This run uses the ASAP7 PDK with modified .lib files. The gates' delay, capacitance and power values were changed, so the results differ from those of the original ASAP7. The other PDK files (.lef, .gds, wire RC) are unchanged.

--- src/rtl/fetch_controller.sv ---
// Fetch sequencer: owns the fetch PC, reads the zero-latency instruction memory and
// queues {instruction, pc} pairs in a small prefetch FIFO for the decode stage.
module fetch_controller #(
  parameter logic [31:0] RESET_PC  = 32'd0,
  parameter int          DEPTH     = 2,
  parameter logic [31:0] HALT_WORD = 32'hFFFF_FFFF
) (
  input  logic        clk,
  input  logic        rst,
  input  logic        en,
  output logic [31:0] imem_addr,
  input  logic [31:0] imem_rdata,
  input  logic        redirect_valid,
  input  logic [31:0] redirect_pc,
  output logic        instr_valid,
  output logic [31:0] instr,
  output logic [31:0] instr_pc,
  input  logic        instr_ready,
  output logic        halted
);

  localparam int PW = (DEPTH > 1) ? $clog2(DEPTH) : 1;
  localparam logic [PW:0] FULL_COUNT = (PW + 1)'(DEPTH);

  typedef enum logic [1:0] {
    IDLE,
    RUN,
    HALTED
  } state_t;

  state_t        state;
  state_t        state_next;
  logic [31:0]   fetch_pc;
  logic [31:0]   word_mem [DEPTH];
  logic [31:0]   pc_mem   [DEPTH];
  logic [PW-1:0] rd_ptr;
  logic [PW-1:0] wr_ptr;
  logic [PW:0]   count;
  logic          push;
  logic          pop;

  assign imem_addr   = fetch_pc;
  assign instr_valid = (count != '0);
  assign instr       = word_mem[rd_ptr];
  assign instr_pc    = pc_mem[rd_ptr];
  assign halted      = (state == HALTED);

  // A redirect cycle neither consumes nor produces entries; the FIFO is simply flushed.
  assign pop  = instr_valid & instr_ready & ~redirect_valid;
  assign push = (state == RUN) & en & ~redirect_valid & ((count < FULL_COUNT) | pop);

  always_comb begin
    state_next = state;
    if (redirect_valid) begin
      state_next = en ? RUN : IDLE;
    end else begin
      case (state)
        IDLE:    if (en) state_next = RUN;
        RUN: begin
          if (!en)
            state_next = IDLE;
          else if (push && (imem_rdata == HALT_WORD))
            state_next = HALTED;
        end
        HALTED:  state_next = HALTED;
        default: state_next = IDLE;
      endcase
    end
  end

  // Storage is cleared on reset so the head reads as zero until the first push.
  always_ff @(posedge clk) begin
    if (rst) begin
      state    <= IDLE;
      fetch_pc <= RESET_PC;
      rd_ptr   <= '0;
      wr_ptr   <= '0;
      count    <= '0;
      for (int i = 0; i < DEPTH; i++) begin
        word_mem[i] <= '0;
        pc_mem[i]   <= '0;
      end
    end else begin
      state <= state_next;
      if (redirect_valid) begin
        rd_ptr   <= '0;
        wr_ptr   <= '0;
        count    <= '0;
        fetch_pc <= redirect_pc;
      end else begin
        if (push) begin
          word_mem[wr_ptr] <= imem_rdata;
          pc_mem[wr_ptr]   <= fetch_pc;
          wr_ptr           <= wr_ptr + 1'b1;
          fetch_pc         <= fetch_pc + 32'd1;
        end
        if (pop)
          rd_ptr <= rd_ptr + 1'b1;
        if (push && !pop)
          count <= count + 1'b1;
        else if (pop && !push)
          count <= count - 1'b1;
      end
    end
  end

endmodule

--- config.mk ---
export PLATFORM = asap7
export DESIGN_NAME = fetch_controller
export DESIGN_NICKNAME = d
export VERILOG_FILES = /design/src/rtl/fetch_controller.sv
export SDC_FILE = /design/constraint.sdc
export NUM_CORES = 1
export LEC_CHECK = 0
export BC_NLDM_LIB_FILES = /design/modified/asap7sc7p5t_AO_RVT_FF_nldm_211120.lib /design/modified/asap7sc7p5t_INVBUF_RVT_FF_nldm_220122.lib /design/modified/asap7sc7p5t_OA_RVT_FF_nldm_211120.lib /design/modified/asap7sc7p5t_SIMPLE_RVT_FF_nldm_211120.lib /design/modified/asap7sc7p5t_SEQ_RVT_FF_nldm_220123.lib
export BUFFER_PORTS_ARGS = -buffer_cell BUFx2_ASAP7_75t_R
export CAP_MARGIN = 20
export CELL_PAD_IN_SITES_DETAIL_PLACEMENT = 0
export CELL_PAD_IN_SITES_GLOBAL_PLACEMENT = 1
export CORE_AREA = 1 1 13.1 22.3
export CORNER = BC
export DETAILED_ROUTE_END_ITERATION = 6
export DIE_AREA = 0 0 14.1 23.3
export PLACE_DENSITY_LB_ADDON = 0.1
export SYNTH_ARGS = -nofsm -noshare
export SYNTH_HDL_FRONTEND = slang
export SYNTH_SLANG_ARGS = --single-unit
--- constraint.sdc ---
# times in ps, capacitances in fF
create_clock -name clk -period 1090 [get_ports clk]
set_clock_uncertainty 10 [all_clocks]
set_input_delay 109 -clock clk [delete_from_list [all_inputs] [get_ports clk]]
set_output_delay 109 -clock clk [all_outputs]
set_load 0.5 [all_outputs]
--- asap7_excerpts/config.mk ---
# Some lines of asap7/config.mk
# The design's config.mk overrides what is set with ?=.
export DONT_USE_CELLS          = *x1p*_ASAP7* *xp*_ASAP7*
export DONT_USE_CELLS          += SDF* ICG*
export MIN_ROUTING_LAYER       ?= M2
export MIN_CLK_ROUTING_LAYER   ?= M4
export MAX_ROUTING_LAYER       ?= M7
--- asap7_excerpts/tech.lef ---
# Some lines of asap7/lef/asap7_tech_1x_201209.lef
LAYER M1
  TYPE ROUTING ;
  DIRECTION VERTICAL ;
  PITCH 0.036 ;
  WIDTH 0.018 ;
END M1
LAYER M2
  TYPE ROUTING ;
  DIRECTION HORIZONTAL ;
  WIDTH 0.018 ;
  PITCH 0.045 0.036 ;
END M2
LAYER M3
  TYPE ROUTING ;
  DIRECTION VERTICAL ;
  PITCH 0.036 ;
  WIDTH 0.018 ;
END M3
LAYER M4
  TYPE ROUTING ;
  DIRECTION HORIZONTAL ;
  PITCH 0.048 ;
  WIDTH 0.024 ;
END M4
LAYER M5
  TYPE ROUTING ;
  DIRECTION VERTICAL ;
  PITCH 0.048 ;
  WIDTH 0.024 ;
END M5
LAYER M6
  TYPE ROUTING ;
  DIRECTION HORIZONTAL ;
  PITCH 0.064 ;
  WIDTH 0.032 ;
END M6
LAYER M7
  TYPE ROUTING ;
  DIRECTION VERTICAL ;
  PITCH 0.064 ;
  WIDTH 0.032 ;
  TYPE ROUTING ;
  DIRECTION VERTICAL ;
END M7
# Some lines of asap7/lef/asap7sc7p5t_28_R_1x_220121a.lef
SITE asap7sc7p5t
  CLASS CORE ;
  SIZE 0.054 BY 0.270 ;
END asap7sc7p5t
--- asap7_excerpts/setRC.tcl ---
# Some lines of asap7/setRC.tcl
# kohm/um and fF/um, for estimates until the routed wires are extracted.
set_layer_rc -layer M2 -resistance 4.62311E-02 -capacitance 1.84542E-01
set_layer_rc -layer M3 -resistance 3.63251E-02 -capacitance 1.53955E-01
set_layer_rc -layer M4 -resistance 2.03083E-02 -capacitance 1.89434E-01
set_layer_rc -layer M5 -resistance 1.93005E-02 -capacitance 1.71593E-01
set_layer_rc -layer M6 -resistance 1.18619E-02 -capacitance 1.76146E-01
set_layer_rc -layer M7 -resistance 1.25311E-02 -capacitance 1.47030E-01
set_wire_rc -signal -resistance 3.23151E-02 -capacitance 1.73323E-01
set_wire_rc -clock -resistance 5.13971E-02 -capacitance 1.44549E-01
--- asap7_excerpts/modified/cells.lib ---
/* modified .lib (not the original values) */
/* Excerpt of the modified library that the flow read. Cells: for some kinds of gate, the type with
   the most total area after synthesis of the first run. Some cells of the worst setup path after
   layout of the first run are included. Some of that path's arcs have their delay table, with only
   the index points near the path's slews and loads. Further tables are examples, with their first
   few index points only. All files have the units and conditions of the first. Everything else is
   left out. */
/* /design/modified/asap7sc7p5t_AO_RVT_FF_nldm_211120.lib (modified) */
library (asap7sc7p5t_AO_RVT_FF_nldm_211120) {
  delay_model : table_lookup;
  capacitive_load_unit (1,ff);
  leakage_power_unit : "1pW";
  time_unit : "1ps";
  voltage_unit : "1V";
  nom_voltage : 0.77;
  lu_table_template (delay_template_7x7_x1) {
    variable_1 : input_net_transition;
    variable_2 : total_output_net_capacitance;
  }
  power_lut_template (power_template_7x7_x1) {
    variable_1 : input_transition_time;
    variable_2 : total_output_net_capacitance;
  }
  cell (AO21x1_ASAP7_75t_R) {
    area : 0.08748;
    leakage_power () {
      value : 146.807;
    }
    pin (Y) {
      direction : output;
      function : "(A1 * A2) + (B)";
      timing () {
        related_pin : "A1";
        timing_sense : positive_unate;
        timing_type : combinational;
        cell_rise (delay_template_7x7_x1) {
          index_1 ("5, 10");
          index_2 ("0.72, 1.44, 2.88");
          values ( \
            "15.628, 18.511, 23.675", \
            "16.7408, 19.6285, 24.7856" \
          );
        }
      }
      internal_power () {
        related_pin : "B";
        when : "(!A1 * !A2)";
        rise_power (power_template_7x7_x1) {
          index_1 ("5, 10");
          index_2 ("0.72, 1.44, 2.88");
          values ( \
            "0.221722, 0.232153, 0.241199", \
            "0.211076, 0.219659, 0.229022" \
          );
        }
      }
    }
    pin (A1) {
      direction : input;
      capacitance : 0.644808;
      rise_capacitance : 0.644808;
      fall_capacitance : 0.636061;
    }
    pin (A2) {
      direction : input;
      capacitance : 0.65954;
      rise_capacitance : 0.65954;
      fall_capacitance : 0.659361;
    }
    pin (B) {
      direction : input;
      capacitance : 0.659842;
      rise_capacitance : 0.651891;
      fall_capacitance : 0.659842;
    }
  }
}
/* /design/modified/asap7sc7p5t_INVBUF_RVT_FF_nldm_220122.lib (modified) */
library (asap7sc7p5t_INVBUF_RVT_FF_nldm_211120) {
  lu_table_template (delay_template_7x7_x1) {
    variable_1 : input_net_transition;
    variable_2 : total_output_net_capacitance;
  }
  cell (BUFx2_ASAP7_75t_R) {
    area : 0.0729;
    leakage_power () {
      value : 107.853;
    }
    pin (Y) {
      direction : output;
      function : "A";
      timing () {
        related_pin : "A";
        timing_sense : positive_unate;
        timing_type : combinational;
        cell_fall (delay_template_7x7_x1) {
          index_1 ("10, 20, 40");
          index_2 ("1.44, 2.88, 5.76");
          values ( \
            "21.4972, 24.6605, 30.0748", \
            "25.9668, 29.1425, 34.5607", \
            "32.7657, 36.1265, 41.7294" \
          );
        }
      }
    }
    pin (A) {
      direction : input;
      capacitance : 0.450093;
      rise_capacitance : 0.450093;
      fall_capacitance : 0.449831;
    }
  }
  cell (BUFx6f_ASAP7_75t_R) {
    area : 0.1458;
    pin (Y) {
      direction : output;
      function : "A";
      timing () {
        related_pin : "A";
        timing_sense : positive_unate;
        timing_type : combinational;
        cell_fall (delay_template_7x7_x1) {
          index_1 ("80, 160, 320");
          index_2 ("46.08, 92.16");
          values ( \
            "66.4172, 92.5517", \
            "79.8716, 105.84", \
            "99.7694, 125.839" \
          );
        }
      }
    }
    pin (A) {
      direction : input;
      capacitance : 1.03986;
      rise_capacitance : 1.03986;
      fall_capacitance : 1.0371;
    }
  }
  cell (INVx1_ASAP7_75t_R) {
    area : 0.04374;
    leakage_power () {
      value : 45.9888;
    }
    pin (Y) {
      direction : output;
      function : "!A";
      timing () {
        related_pin : "A";
        timing_sense : negative_unate;
        timing_type : combinational;
        cell_rise (delay_template_7x7_x1) {
          index_1 ("5, 10, 20");
          index_2 ("0.72, 1.44, 2.88");
          values ( \
            "7.97949, 11.0136, 16.9548", \
            "10.2503, 13.5972, 19.5117", \
            "13.4638, 17.9096, 24.9152" \
          );
        }
      }
    }
    pin (A) {
      direction : input;
      capacitance : 0.512787;
      rise_capacitance : 0.512759;
      fall_capacitance : 0.512787;
    }
  }
}
/* /design/modified/asap7sc7p5t_OA_RVT_FF_nldm_211120.lib (modified) */
library (asap7sc7p5t_OA_RVT_FF_nldm_211120) {
  lu_table_template (delay_template_7x7_x1) {
    variable_1 : input_net_transition;
    variable_2 : total_output_net_capacitance;
  }
  power_lut_template (power_template_7x7_x1) {
    variable_1 : input_transition_time;
    variable_2 : total_output_net_capacitance;
  }
  cell (OA21x2_ASAP7_75t_R) {
    area : 0.10206;
    leakage_power () {
      value : 215.475;
    }
    pin (Y) {
      direction : output;
      function : "(A1 * B) + (A2 * B)";
      timing () {
        related_pin : "A2";
        timing_sense : positive_unate;
        timing_type : combinational;
        cell_fall (delay_template_7x7_x1) {
          index_1 ("160, 320");
          index_2 ("1.44, 2.88, 5.76");
          values ( \
            "70.452, 75.3198, 82.9127", \
            "93.427, 98.8546, 107.177" \
          );
        }
      }
      internal_power () {
        related_pin : "B";
        when : "(!A1 * A2)";
        rise_power (power_template_7x7_x1) {
          index_1 ("5, 10");
          index_2 ("1.44, 2.88");
          values ( \
            "0.26532, 0.277598", \
            "0.25811, 0.269574" \
          );
        }
      }
    }
    pin (A1) {
      direction : input;
      capacitance : 0.51942;
      rise_capacitance : 0.512501;
      fall_capacitance : 0.51942;
    }
    pin (A2) {
      direction : input;
      capacitance : 0.544732;
      rise_capacitance : 0.544732;
      fall_capacitance : 0.544674;
    }
    pin (B) {
      direction : input;
      capacitance : 0.53451;
      rise_capacitance : 0.53451;
      fall_capacitance : 0.528572;
    }
  }
}
/* /design/modified/asap7sc7p5t_SIMPLE_RVT_FF_nldm_211120.lib (modified) */
library (asap7sc7p5t_SIMPLE_RVT_FF_nldm_250407) {
  lu_table_template (delay_template_7x7) {
    variable_1 : input_net_transition;
    variable_2 : total_output_net_capacitance;
  }
  cell (AND3x1_ASAP7_75t_R) {
    area : 0.08748;
    cell_leakage_power : 80.6029;
    leakage_power () {
      value : 80.6029;
    }
    pin (Y) {
      direction : output;
      function : "(A * B * C)";
      timing () {
        related_pin : "A";
        timing_sense : positive_unate;
        timing_type : combinational;
        cell_rise (delay_template_7x7) {
          index_1 ("5, 10, 20");
          index_2 ("0.72, 1.44");
          values ( \
            "25.174, 29.2654", \
            "27.1809, 31.2496", \
            "31.1592, 35.2492" \
          );
        }
      }
    }
    pin (A) {
      direction : input;
      capacitance : 0.633722;
      rise_capacitance : 0.632849;
      fall_capacitance : 0.633722;
    }
    pin (B) {
      direction : input;
      capacitance : 0.594074;
      rise_capacitance : 0.594074;
      fall_capacitance : 0.583238;
    }
    pin (C) {
      direction : input;
      capacitance : 0.626054;
      rise_capacitance : 0.626054;
      fall_capacitance : 0.614474;
    }
  }
  cell (NAND2x1_ASAP7_75t_R) {
    area : 0.08748;
    cell_leakage_power : 123.409;
    leakage_power () {
      value : 123.409;
    }
    pin (Y) {
      direction : output;
      function : "(!A) + (!B)";
      timing () {
        related_pin : "A";
        timing_sense : negative_unate;
        timing_type : combinational;
        cell_rise (delay_template_7x7) {
          index_1 ("5, 10");
          index_2 ("0.72, 1.44");
          values ( \
            "8.60798, 10.8305", \
            "10.4273, 12.6631" \
          );
        }
      }
    }
    pin (A) {
      direction : input;
      capacitance : 1.02503;
      rise_capacitance : 1.02503;
      fall_capacitance : 0.993044;
    }
    pin (B) {
      direction : input;
      capacitance : 1.02652;
      rise_capacitance : 1.02499;
      fall_capacitance : 1.02652;
    }
  }
  cell (NOR2x1_ASAP7_75t_R) {
    area : 0.08748;
    cell_leakage_power : 53.2126;
    leakage_power () {
      value : 53.2126;
    }
    pin (Y) {
      direction : output;
      function : "(!A * !B)";
      timing () {
        related_pin : "A";
        timing_sense : negative_unate;
        timing_type : combinational;
        cell_rise (delay_template_7x7) {
          index_1 ("5, 10");
          index_2 ("0.72, 1.44, 2.88");
          values ( \
            "7.82545, 10.0042, 14.2655", \
            "9.23107, 11.4793, 15.762" \
          );
        }
      }
    }
    pin (A) {
      direction : input;
      capacitance : 0.91513;
      rise_capacitance : 0.88431;
      fall_capacitance : 0.91513;
    }
    pin (B) {
      direction : input;
      capacitance : 0.92752;
      rise_capacitance : 0.92752;
      fall_capacitance : 0.925873;
    }
  }
  cell (OR3x1_ASAP7_75t_R) {
    area : 0.08748;
    cell_leakage_power : 77.9032;
    leakage_power () {
      value : 77.9032;
    }
    pin (Y) {
      direction : output;
      function : "(A) + (B) + (C)";
      timing () {
        related_pin : "A";
        timing_sense : positive_unate;
        timing_type : combinational;
        cell_rise (delay_template_7x7) {
          index_1 ("5, 10");
          index_2 ("0.72, 1.44");
          values ( \
            "13.78, 16.6512", \
            "15.7212, 18.5961" \
          );
        }
      }
    }
    pin (A) {
      direction : input;
      capacitance : 0.588326;
      rise_capacitance : 0.588326;
      fall_capacitance : 0.58722;
    }
    pin (B) {
      direction : input;
      capacitance : 0.551868;
      rise_capacitance : 0.541314;
      fall_capacitance : 0.551868;
    }
    pin (C) {
      direction : input;
      capacitance : 0.581641;
      rise_capacitance : 0.569847;
      fall_capacitance : 0.581641;
    }
  }
  cell (XNOR2x2_ASAP7_75t_R) {
    area : 0.16038;
    cell_leakage_power : 257.79;
    leakage_power () {
      value : 257.79;
    }
    pin (Y) {
      direction : output;
      function : "(A * B) + (!A * !B)";
      timing () {
        related_pin : "A";
        timing_sense : non_unate;
        timing_type : combinational;
        cell_rise (delay_template_7x7) {
          index_1 ("5, 10, 20");
          index_2 ("1.44, 2.88");
          values ( \
            "34.0059, 37.7244", \
            "35.9007, 39.6281", \
            "39.2172, 42.9398" \
          );
        }
      }
    }
    pin (A) {
      direction : input;
      capacitance : 0.963194;
      rise_capacitance : 0.957489;
      fall_capacitance : 0.963194;
    }
    pin (B) {
      direction : input;
      capacitance : 0.902763;
      rise_capacitance : 0.902763;
      fall_capacitance : 0.817213;
    }
  }
}
/* /design/modified/asap7sc7p5t_SEQ_RVT_FF_nldm_220123.lib (modified) */
library (asap7sc7p5t_SEQ_RVT_FF_nldm_220123) {
  lu_table_template (delay_template_7x7) {
    variable_1 : input_net_transition;
    variable_2 : total_output_net_capacitance;
  }
  power_lut_template (passive_power_template_7x1) {
    variable_1 : input_transition_time;
  }
  cell (DFFHQNx1_ASAP7_75t_R) {
    area : 0.2916;
    leakage_power () {
      value : 198.921;
    }
    pin (QN) {
      direction : output;
      function : "IQN";
    }
    pin (CLK) {
      direction : input;
      capacitance : 0.381067;
      rise_capacitance : 0.377738;
      fall_capacitance : 0.381067;
      internal_power () {
        when : "(!D * !QN)";
        fall_power (passive_power_template_7x1) {
          index_1 ("5, 10");
          values ( \
            "0.82483, 0.818172" \
          );
        }
      }
    }
    pin (D) {
      direction : input;
      capacitance : 0.453585;
      rise_capacitance : 0.453585;
      fall_capacitance : 0.452057;
    }
    ff (IQN,IQNN) {
      clocked_on : "CLK";
      next_state : "!D";
    }
  }
  cell (DFFHQNx3_ASAP7_75t_R) {
    area : 0.32076;
    pin (QN) {
      direction : output;
      function : "IQN";
      timing () {
        related_pin : "CLK";
        timing_sense : non_unate;
        timing_type : rising_edge;
        cell_fall (delay_template_7x7) {
          index_1 ("10, 20, 40");
          index_2 ("23.04, 46.08");
          values ( \
            "132.493, 168.3", \
            "137.192, 173.025", \
            "143.985, 179.805" \
          );
        }
      }
    }
    pin (CLK) {
      direction : input;
      capacitance : 0.381187;
      rise_capacitance : 0.378149;
      fall_capacitance : 0.381187;
    }
    pin (D) {
      direction : input;
      capacitance : 0.453798;
      rise_capacitance : 0.453798;
      fall_capacitance : 0.452247;
    }
    ff (IQN,IQNN) {
      clocked_on : "CLK";
      next_state : "!D";
    }
  }
}
The following results are with the modified .lib, not the original.
==> Use of the excerpt's cells after synthesis of the first run <==
{ "synth_cell_usage": {"columns": ["lib_cell", "count", "total_area_um2"], "rows": [
  ["DFFHQNx1", 167, 48.697],
  ["OA21x2", 97, 9.900],
  ["AO21x1", 77, 6.736],
  ["AND3x1", 75, 6.561],
  ["BUFx2", 90, 6.561],
  ["NAND2x1", 75, 6.561],
  ["INVx1", 144, 6.299],
  ["OR3x1", 23, 2.012],
  ["NOR2x1", 17, 1.487],
  ["BUFx6f", 4, 0.583],
  ["XNOR2x2", 2, 0.321],
  ["other types (23)", 177, 22.060],
  ["total", 948, 117.777]
]} }

==> Slew, load and delay along the final worst setup path of the first run <==
Loads are pin plus wire capacitance. Wire resistance can move a delay away from a plain table lookup.
{ "layout_path_start": {"path_type": "reg-to-output", "launch_clk_at_ps": 85.7} }
{ "layout_path_arcs": {"columns": ["lib_cell", "arc", "edge_in_out", "wire_delay_in_ps", "input_slew_ps", "fanout", "load_fF", "arc_delay_ps", "out_arrival_ps"], "rows": [
  ["DFFHQNx3", "CLK->QN", "rise->fall", 0.0, 15.5, 33, 30.69, 141.4, 227.1],
  ["BUFx6f", "A->Y", "fall->fall", 1.2, 129.7, 96, 88.18, 72.3, 300.6],
  ["OA21x2", "A2->Y", "fall->fall", 68.3, 238.3, 1, 0.80, 79.4, 448.3],
  ["BUFx2", "A->Y", "fall->fall", 0.1, 20.9, 1, 0.66, 24.5, 472.9]
]} }
{ "layout_capture": {"arrival_time_ps": 473.0, "required_time_ps": 971.0, "slack_ps": 498.0} }

The following results are with the modified .lib, not the original.
==> results.yml, run 1 <==
run_status:
  status: "finished clean"
power:
  power_mw: 0.583
  ir_worst_vdd_mv: 2.08
  powerDensity_nw_per_um2: 4350
  cellLeakagePower_nw: 124
setup_path:
  cpPeakStageDelay_ps: 141
  crit_arrival_ps: 473
  timing.rr.start: "imem_addr[0]"
  cp.buffers_inverters: 2
  cpMaxStageDelayCell: "DFFHQNx3"
  cp_max_fo: 96
  crit_chain: "BUFx6f, OA21x2, BUFx2"
  worst_path_dominant_cell_family: "flip-flops"
  cp-end-kind: "output pin"
  cp-start-kind: "register"
  required_ps: 971
  crit_type: "reg -> out"
clock_network:
  cts_sinks: 167
  numCtsBuffers: 17
  cts_hold_buf: 0
  cts_resized: 0
  cts_buffer_depth: 2
  clk_pin_slew_worst_paths_ps: 16
  insertion_delay_ps: 86
  tritoncts: "built"
  htree_levels: 4
  root_buffer: "BUFx4"
  cts_setup_buffers: 0
sta:
  finalSetupViolCount: 0
  fin_crit_sh_pct: 54.3
  rsz0062_at_grt: "false"
  max_freq_mhz: 1690
  finalCriticalPeriod_ps: 592
  timing.final.max_slew_violations: 0
  slew_headroom_pct: 15.6
  finalSetupTns_ps: 0
  fin_ws_ps: 498
  tightest_slew_ps: 270
  hold_viol: 0
cells_and_area:
  diodes: 0
  drive_gt1_share_pct: 32.4
  nets: 1115
  fill_cells: 1438
  syn_to_final_growth_pct: 13.8
  fin_util_pct: 52.8
  stdcell_count: 1214
placed_design:
  hpwlAfterDp_microns: 1890
  pre_cts_ws_ps: 442
  dpl.cell_count: 1183
  port_buffers: 166
  gp_congestion: 0.553
drt:
  initialDrtViolationCount: 149
  drtPass1Iterations: 4
  vias: 8753
  wire_per_inst_microns: 2.30
  ant_nets: 0
  drt_wl_total_microns: 2790
  viasPerCell: 7.21
  drcViolationCount: 0
yosys:
  synth_area_per_cell_sq_um: 0.124
  synthCells: 948
  synth_seq_cells: 167
  ys_warn_count: 1
  ys_types: 34
  synth_async_sr_flop_share_pct: 0
  synth_area_sq_um: 118
  synth_nets: 1017
  seq_area_frac_synth_pct: 41.3
  ys.flop_type: "DFFHQNx1"
floorplan:
  ios: 167
  die_h_microns: 23.3
  die_w_microns: 14.1
  die_area_sq_um: 329
  core_sq_um: 254
  rows: 78
  floorplan.initialDensity_pct: 46.4
global_routing:
  first_global_vias: 8071
  grt_overflow: 0
  grt_pass1_wl_microns: 4210
  grt_max_degree: 97
  grt_usage_pct: 10.3
min_path:
  min-delay-start: "redirect_pc[3]"
  holdCritPathClass: "in -> reg"
flow_run:
  max_cap_violations: 0
==> sequential cells by signal (all words and copies together) (netlist names), named ones only <==
| name | cells |
|---|---|
| pc_mem | 64 |
| word_mem | 64 |
| count | 2 |
| wr_ptr | 1 |
| rd_ptr | 1 |
| imem_addr | 32 |
| state | 2 |
==> worst reg2reg max path: stages (launching register included) <==
cell	delay, ps
DFFHQNx1	94
OR5x1	81
OR5x2	94
OR4x1	71
OA211x2	55
OA21x2	30
==> logic make-up (layout without fill, tap and decap cells) <==
| logic type | count (synthesis) | after routing | share of synthesized area [%] |
|---|---|---|---|
| flip-flops | 167 | 167 | 41.3 |
| AO/OA/AOI/OAI | 296 | 296 | 27.7 |
| XOR/XNOR | 2 | 2 | 0.272 |
| buffers and inverters | 238 | 348 | 11.4 |
| AND/OR/NAND/NOR | 245 | 245 | 19.3 |
==> cell usage in the layout (no fill, tap or decap), types with 6 or more instances in the layout <==
master    count
BUFx2       168
DFFHQNx1    166
INVx1       143
OA21x2       97
AO21x1       76
NAND2x1      75
AND3x1       74
AO32x1       44
OAI22x1      32
OR3x1        22
NOR2x1       17
BUFx10       16
AND2x2       11
OAI21x1      10
OR4x1        10
AOI21x1       9
AO22x1        9
OR5x1         8
BUFx12        8
OR2x2         7
OA211x2       7
AND5x1        6
AND4x1        6
BUFx3         6
==> path summary, 6_finish.rpt <==
path,to,slack [ps],cells after the start
hold reg to reg,pc_mem[0][31],55,1
setup / recovery,instr_pc[18],498,3
setup reg to reg,imem_addr[31],654,5
hold / removal,imem_addr[3],26,3
==> synth_stat cells (6+ instances only) <==
library cell / number / area share [%]
OA211x2: 7 / 0.69
OR3x1: 23 / 1.7
OR4x1: 10 / 0.87
INVx1: 144 / 5.3
AND2x2: 11 / 0.82
AO22x1: 9 / 1.0
AO32x1: 44 / 4.4
OR5x1: 8 / 0.79
AND4x1: 6 / 0.52
BUFx2: 90 / 5.6
NAND2x1: 75 / 5.6
OAI22x1: 32 / 4.0
AND3x1: 75 / 5.6
DFFHQNx1: 167 / 41
OR2x2: 7 / 0.52
OA21x2: 97 / 8.4
AO21x1: 77 / 5.7
AND5x1: 6 / 0.59
NOR2x1: 17 / 1.3
OAI21x1: 10 / 0.99
AOI21x1: 9 / 0.89
==> power breakdown <==
| part | switching, mW | total [mW] | internal [mW] |
|---|---|---|---|
| registers | 0.00612 | 0.273 | 0.266 |
| clock network | 0.0708 | 0.263 | 0.193 |
| logic | 0.0199 | 0.0466 | 0.0267 |
| total | 0.0968 | 0.583 | 0.486 |
==> per-stage QoR <==
stage               cell area, sq um  hold WS, ps
floorplan                        118         52.1
global placement                 128         54.4
detailed placement               128         54.8
CTS                              134         22.6
global route                     134         18.6
finish                           134         26.0
==> per-layer routing <==
metal	part of all wire [%]	wire (microns)	global-route usage, %
M6	0	0	0
M4	9.0	251	3.75
M2	37	1030	21.2
M5	2.4	67	2.76
M3	52	1440	22.4
M7	0	0	0
==> final cells by class <==
class | instances | area (sq um) | area share, %
multi-input cells | 543 | 55.7 | 41.6
clock inverters | 2 | 0.190 | 0.141
inverters | 144 | 6.33 | 4.72
repair buffers | 173 | 12.8 | 9.53
flip-flops and latches | 167 | 48.7 | 36.4
clock buffers | 29 | 5.73 | 4.28
well taps | 156 | 4.55 | 3.40
No activity file was read; power rests on OpenSTA's default activity.
==> run 2, diff against run 1 <==
Settings changed: CORE_AREA 1 1 13.1 22.3 to 1 1 14.1 24, DIE_AREA 0 0 14.1 23.3 to 0 0 15.1 25.
Clock period 1090 ps to 520 ps, I/O delays scaled along.
The following results are with the modified .lib, not the original.
==> results.yml, run 2 (synthesis results as in run 1) <==
global_routing:
  grt_pass1_wl_microns: 4600
  first_global_vias: 8776
  grt_usage_pct: 9.78
  grt_overflow: 0
  grt_max_degree: 65
power:
  ir_worst_vdd_mv: 3.46
  powerDensity_nw_per_um2: 9290
  cellLeakagePower_nw: 133
cells_and_area:
  stdcell_count: 1335
  final_cell_mix: "BUFx2, DFFHQNx1, INVx1"
  fill_cells: 1647
  drive_gt1_share_pct: 38.7
  layout_commonest_cell: "BUFx2"
  diodes: 0
  syn_to_final_growth_pct: 22.1
  final_area_sq_um: 144
  nets: 1223
floorplan:
  floorplan.initialDensity_pct: 39.7
  die_w_microns: 15.1
  core_sq_um: 296
  die_area_sq_um: 378
  ios: 167
  rows: 84
  die_h_microns: 25
clock_network:
  root_buffer: "BUFx8"
  numCtsBuffers: 17
  htree_levels: 4
  cts_setup_buffers: 0
  clk_pin_slew_worst_paths_ps: 14
  cts_buffer_depth: 2
  cts_resized: 0
  cts_sinks: 167
  insertion_delay_ps: 82
  tritoncts: "built"
setup_path:
  worstRegToRegCells: 5
  crit_path_end: "instr_pc[18]"
  path_depth: 3
  cp.buffers_inverters: 2
  crit_arrival_ps: 378
  worst_path_dominant_cell_family: "flip-flops"
  cpMaxStageDelayCell: "DFFHQNx3"
  cp_max_fo: 64
  ff2ff_setup_slack_ps: 95
  crit_type: "reg -> out"
  crit_chain: "BUFx6f, OA21x2, BUFx2"
  timing.rr.end: "imem_addr[31]"
  timing.rr.start: "imem_addr[0]"
  cpPeakStageDelay_ps: 119
  cp-end-kind: "output pin"
  required_ps: 458
  cp-start-kind: "register"
flow_run:
  max_cap_violations: 0
drt:
  viasPerCell: 6.86
  drtPass1Iterations: 3
  initialDrtViolationCount: 255
  wire_per_inst_microns: 2.27
  vias: 9163
  drcViolationCount: 0
  ant_nets: 0
  drt_wl_total_microns: 3030
sta:
  finalCriticalPeriod_ps: 440
  slew_headroom_pct: 40.4
  finalSetupViolCount: 0
  hold_viol: 0
  tightest_slew_ps: 191
  timing.final.max_slew_violations: 0
  fin_crit_sh_pct: 84.6
  rsz0062_at_grt: "false"
  max_freq_mhz: 2270
  finalSetupTns_ps: 0
placed_design:
  port_buffers: 166
  hpwlAfterDp_microns: 2020
  dpl.cell_count: 1203
  placed_area_sq_um: 129
  gp_congestion: 0.534
run_status:
  status: "finished clean"
min_path:
  holdCritPathClass: "in -> reg"
run 2: layout make-up:
cell class | instances | area (sq um) | area share, %
multi-input cells | 543 | 55.7 | 38.7
clock buffers | 23 | 6.42 | 4.46
flip-flops and latches | 167 | 48.7 | 33.9
well taps | 168 | 4.90 | 3.41
inverters | 144 | 6.33 | 4.40
repair buffers | 281 | 20.9 | 14.6
clock inverters | 9 | 0.773 | 0.538
run 2: tightest hold or removal path: cells and delay by family:
kind | cells | cell delay, ps
compound gates | 2 | 47
buf+inv | 1 | 15
run 2: metal layers:
layer	vias up	routed length, microns	global-route usage [%]
M7	-	0	0
M6	0	0	0
M5	0	78	2.64
M4	74	216	2.83
M3	432	1600	21.8
M2	4996	1140	19.8
M1	3661	-	-
run 2: stage by stage:
stage / util [%] / worst slack (ps) / power, mW / hold WS [ps]
after floorplan: - / 135 / 0.657 / 41.5
after global placement: 43.6 / 86.3 / 0.690 / 54.5
after detailed placement: 43.6 / 85.5 / 0.690 / 54.7
after CTS: 48.4 / 86.4 / 1.34 / 0.227
final: 48.5 / 80.1 / 1.34 / 2.51
after global routing: 48.5 / 68.8 / 1.37 / 0.306
run 2: timing repair:
action                     4_1_cts  5_1_grt
hold endpoints to repair        87        3
setup endpoints to repair        0        0
hold buffers                    97        3
run 2: worst min-delay path by stage:
stage	startpoint	endpoint	slack, ps	cells past startpoint
final	redirect_pc[30]	imem_addr[30]	3	3
after global routing	redirect_pc[30]	imem_addr[30]	0.3	3
after CTS	imem_rdata[14]	word_mem[0][14]	0.2	3
after detailed placement	pc_mem[0][7]	pc_mem[0][7]	55	1
after global placement	pc_mem[0][17]	pc_mem[0][17]	54	1
after floorplan	redirect_pc[3]	imem_addr[3]	42	2
run 2: where the power goes:
| part | switching [mW] | internal (mW) | total [mW] | leakage (nW) |
|---|---|---|---|---|
| clock | 0.176 | 0.469 | 0.645 | 8.69 |
| sequential | 0.0128 | 0.560 | 0.573 | 36.3 |
| combinational | 0.0459 | 0.0721 | 0.118 | 87.8 |
==> run 3, diff against run 2 <==
Clock period 520 ps to 370 ps, I/O delays scaled along.
The following results are with the modified .lib, not the original.
==> results.yml, run 3 (synthesis results as in run 1) <==
run_status:
  status: "finished clean"
drt:
  drt-m2-wl_microns: 1150
  viasPerCell: 6.71
  initialDrtViolationCount: 195
  drcViolationCount: 0
  drt_wl_total_microns: 3090
  dr.max_layer_used: "M5"
  wl_m4_microns: 210
  vias: 9582
  drtPass1Iterations: 5
  wire_per_inst_microns: 2.16
  m3_length_microns: 1650
  ant_nets: 0
global_routing:
  grt_max_degree: 39
  grt_usage_pct: 10.0
  grt_pass1_wl_microns: 4730
  first_global_vias: 9143
  grt_overflow: 0
setup_path:
  timing.rr.start: "imem_addr[0]"
  cpMaxStageDelayCell: "DFFHQNx3"
  crit_chain: "BUFx6f, BUFx6f, BUFx3, NAND2x1, OA21x2, BUFx2"
  worstRegToRegCells: 6
  cp_max_fo: 11
  cp-end-kind: "output pin"
  cpPeakStageDelay_ps: 82
  cp-start-kind: "register"
  crit_type: "reg -> out"
  timing.rr.end: "imem_addr[26]"
  required_ps: 323
  crit_arrival_ps: 308
  crit_top_cell: "BUFx6f"
  ff2ff_setup_slack_ps: 22
sta:
  rsz0062_at_grt: "false"
  finalCriticalPeriod_ps: 355
  slew_headroom_pct: 58.1
  fin_crit_sh_pct: 96.0
  max_freq_mhz: 2820
  timing.final.max_slew_violations: 0
  finalSetupViolCount: 0
  hold_viol: 0
  tightest_slew_ps: 134
floorplan:
  core_sq_um: 296
  die_w_microns: 15.1
  floorplan.initialDensity_pct: 39.7
  ios: 167
  die_area_sq_um: 378
  die_h_microns: 25
  rows: 84
clock_network:
  cts_sinks: 167
  cts_buffer_depth: 2
  insertion_delay_ps: 79
  clk_pin_slew_worst_paths_ps: 13
  tritoncts: "built"
  htree_levels: 4
  numCtsBuffers: 17
  root_buffer: "BUFx8"
cells_and_area:
  final_area_sq_um: 152
  layout_commonest_cell: "BUFx2"
  nets: 1318
  syn_to_final_growth_pct: 29.2
  diodes: 0
  drive_gt1_share_pct: 43.3
  fin_util_pct: 51.3
  final_cell_mix: "BUFx2, DFFHQNx1, INVx1"
power:
  ir_worst_vdd_mv: 5.32
  cellLeakagePower_nw: 145
  powerDensity_nw_per_um2: 12600
flow_run:
  max_cap_violations: 0
min_path:
  worstHoldEndpoint: "word_mem[1][3]"
  min-delay-start: "imem_rdata[3]"
  holdPathStages: 4
  holdCritPathClass: "in -> reg"
placed_design:
  gp_congestion: 0.548
  hpwlAfterDp_microns: 2160
  placed_area_sq_um: 133
  port_buffers: 166
## run 3: worst max-delay path by stage
stage	startpoint	to	slack, ps
floorplan	imem_addr[0]	imem_addr[24]	-6
global placement	imem_addr[1]	imem_addr[26]	16
detailed placement	imem_addr[1]	imem_addr[26]	15
CTS	register	instr_pc[23]	5
global route	register	instr_pc[14]	1
finish	register	instr[12]	15
## run 3: final cells by class
type                    instances  area [sq um]
clock buffers                  26          6.87
clock inverters                 5         0.379
fillers                      1689           144
inverters                     144          6.33
multi-input cells             543          55.7
flip-flops and latches        167          48.7
well taps                     168          4.90
repair buffers                376          29.3
## run 3: stage by stage
stage | hold slack [ps] | setup WS (ps) | instances | power [mW] | setup TNS, ps
6_report | 3.66 | 14.8 | 1429 | 1.92 | 0
5_1_grt | 0.212 | 1.39 | 1429 | 1.96 | 0
4_1_cts | 0.158 | 5.13 | 1423 | 1.93 | 0
3_5_place_dp | 47.6 | 14.7 | 1242 | 0.982 | 0
3_3_place_gp | 48.0 | 16.3 | 1242 | 0.983 | 0
2_1_floorplan | 26.5 | -6.08 | 948 | 0.923 | -22.6
## run 3: critical path: cells and delay by family (launching register included)
family / cells / cell delay, ps
simple gates: 1 / 11
buf+inv: 4 / 104
flops: 1 / 82
compound gates: 1 / 28
## run 3: power breakdown
part | total, mW | internal [mW] | switching (mW)
clock network | 0.927 | 0.693 | 0.235
registers | 0.797 | 0.787 | 0.0102
logic | 0.195 | 0.119 | 0.0759
total | 1.92 | 1.60 | 0.321
## run 3: per-layer routing
metal,global-route usage [%],vias up
M1,-,3850
M6,0,0
M4,2.69,77
M3,22.7,421
M7,0,-
M5,2.69,0
M2,20.0,5234
## run 3: what timing repair did
| item | 4_1_cts | 5_1_grt |
|---|---|---|
| hold buffers | 146 | 4 |
| setup endpoints to repair | 53 | 18 |
| gates resized for setup | 0 | 3 |
| setup buffers | 4 | 2 |
| pin swaps | 0 | 6 |
| endpoints found under the hold margin | 98 | 4 |
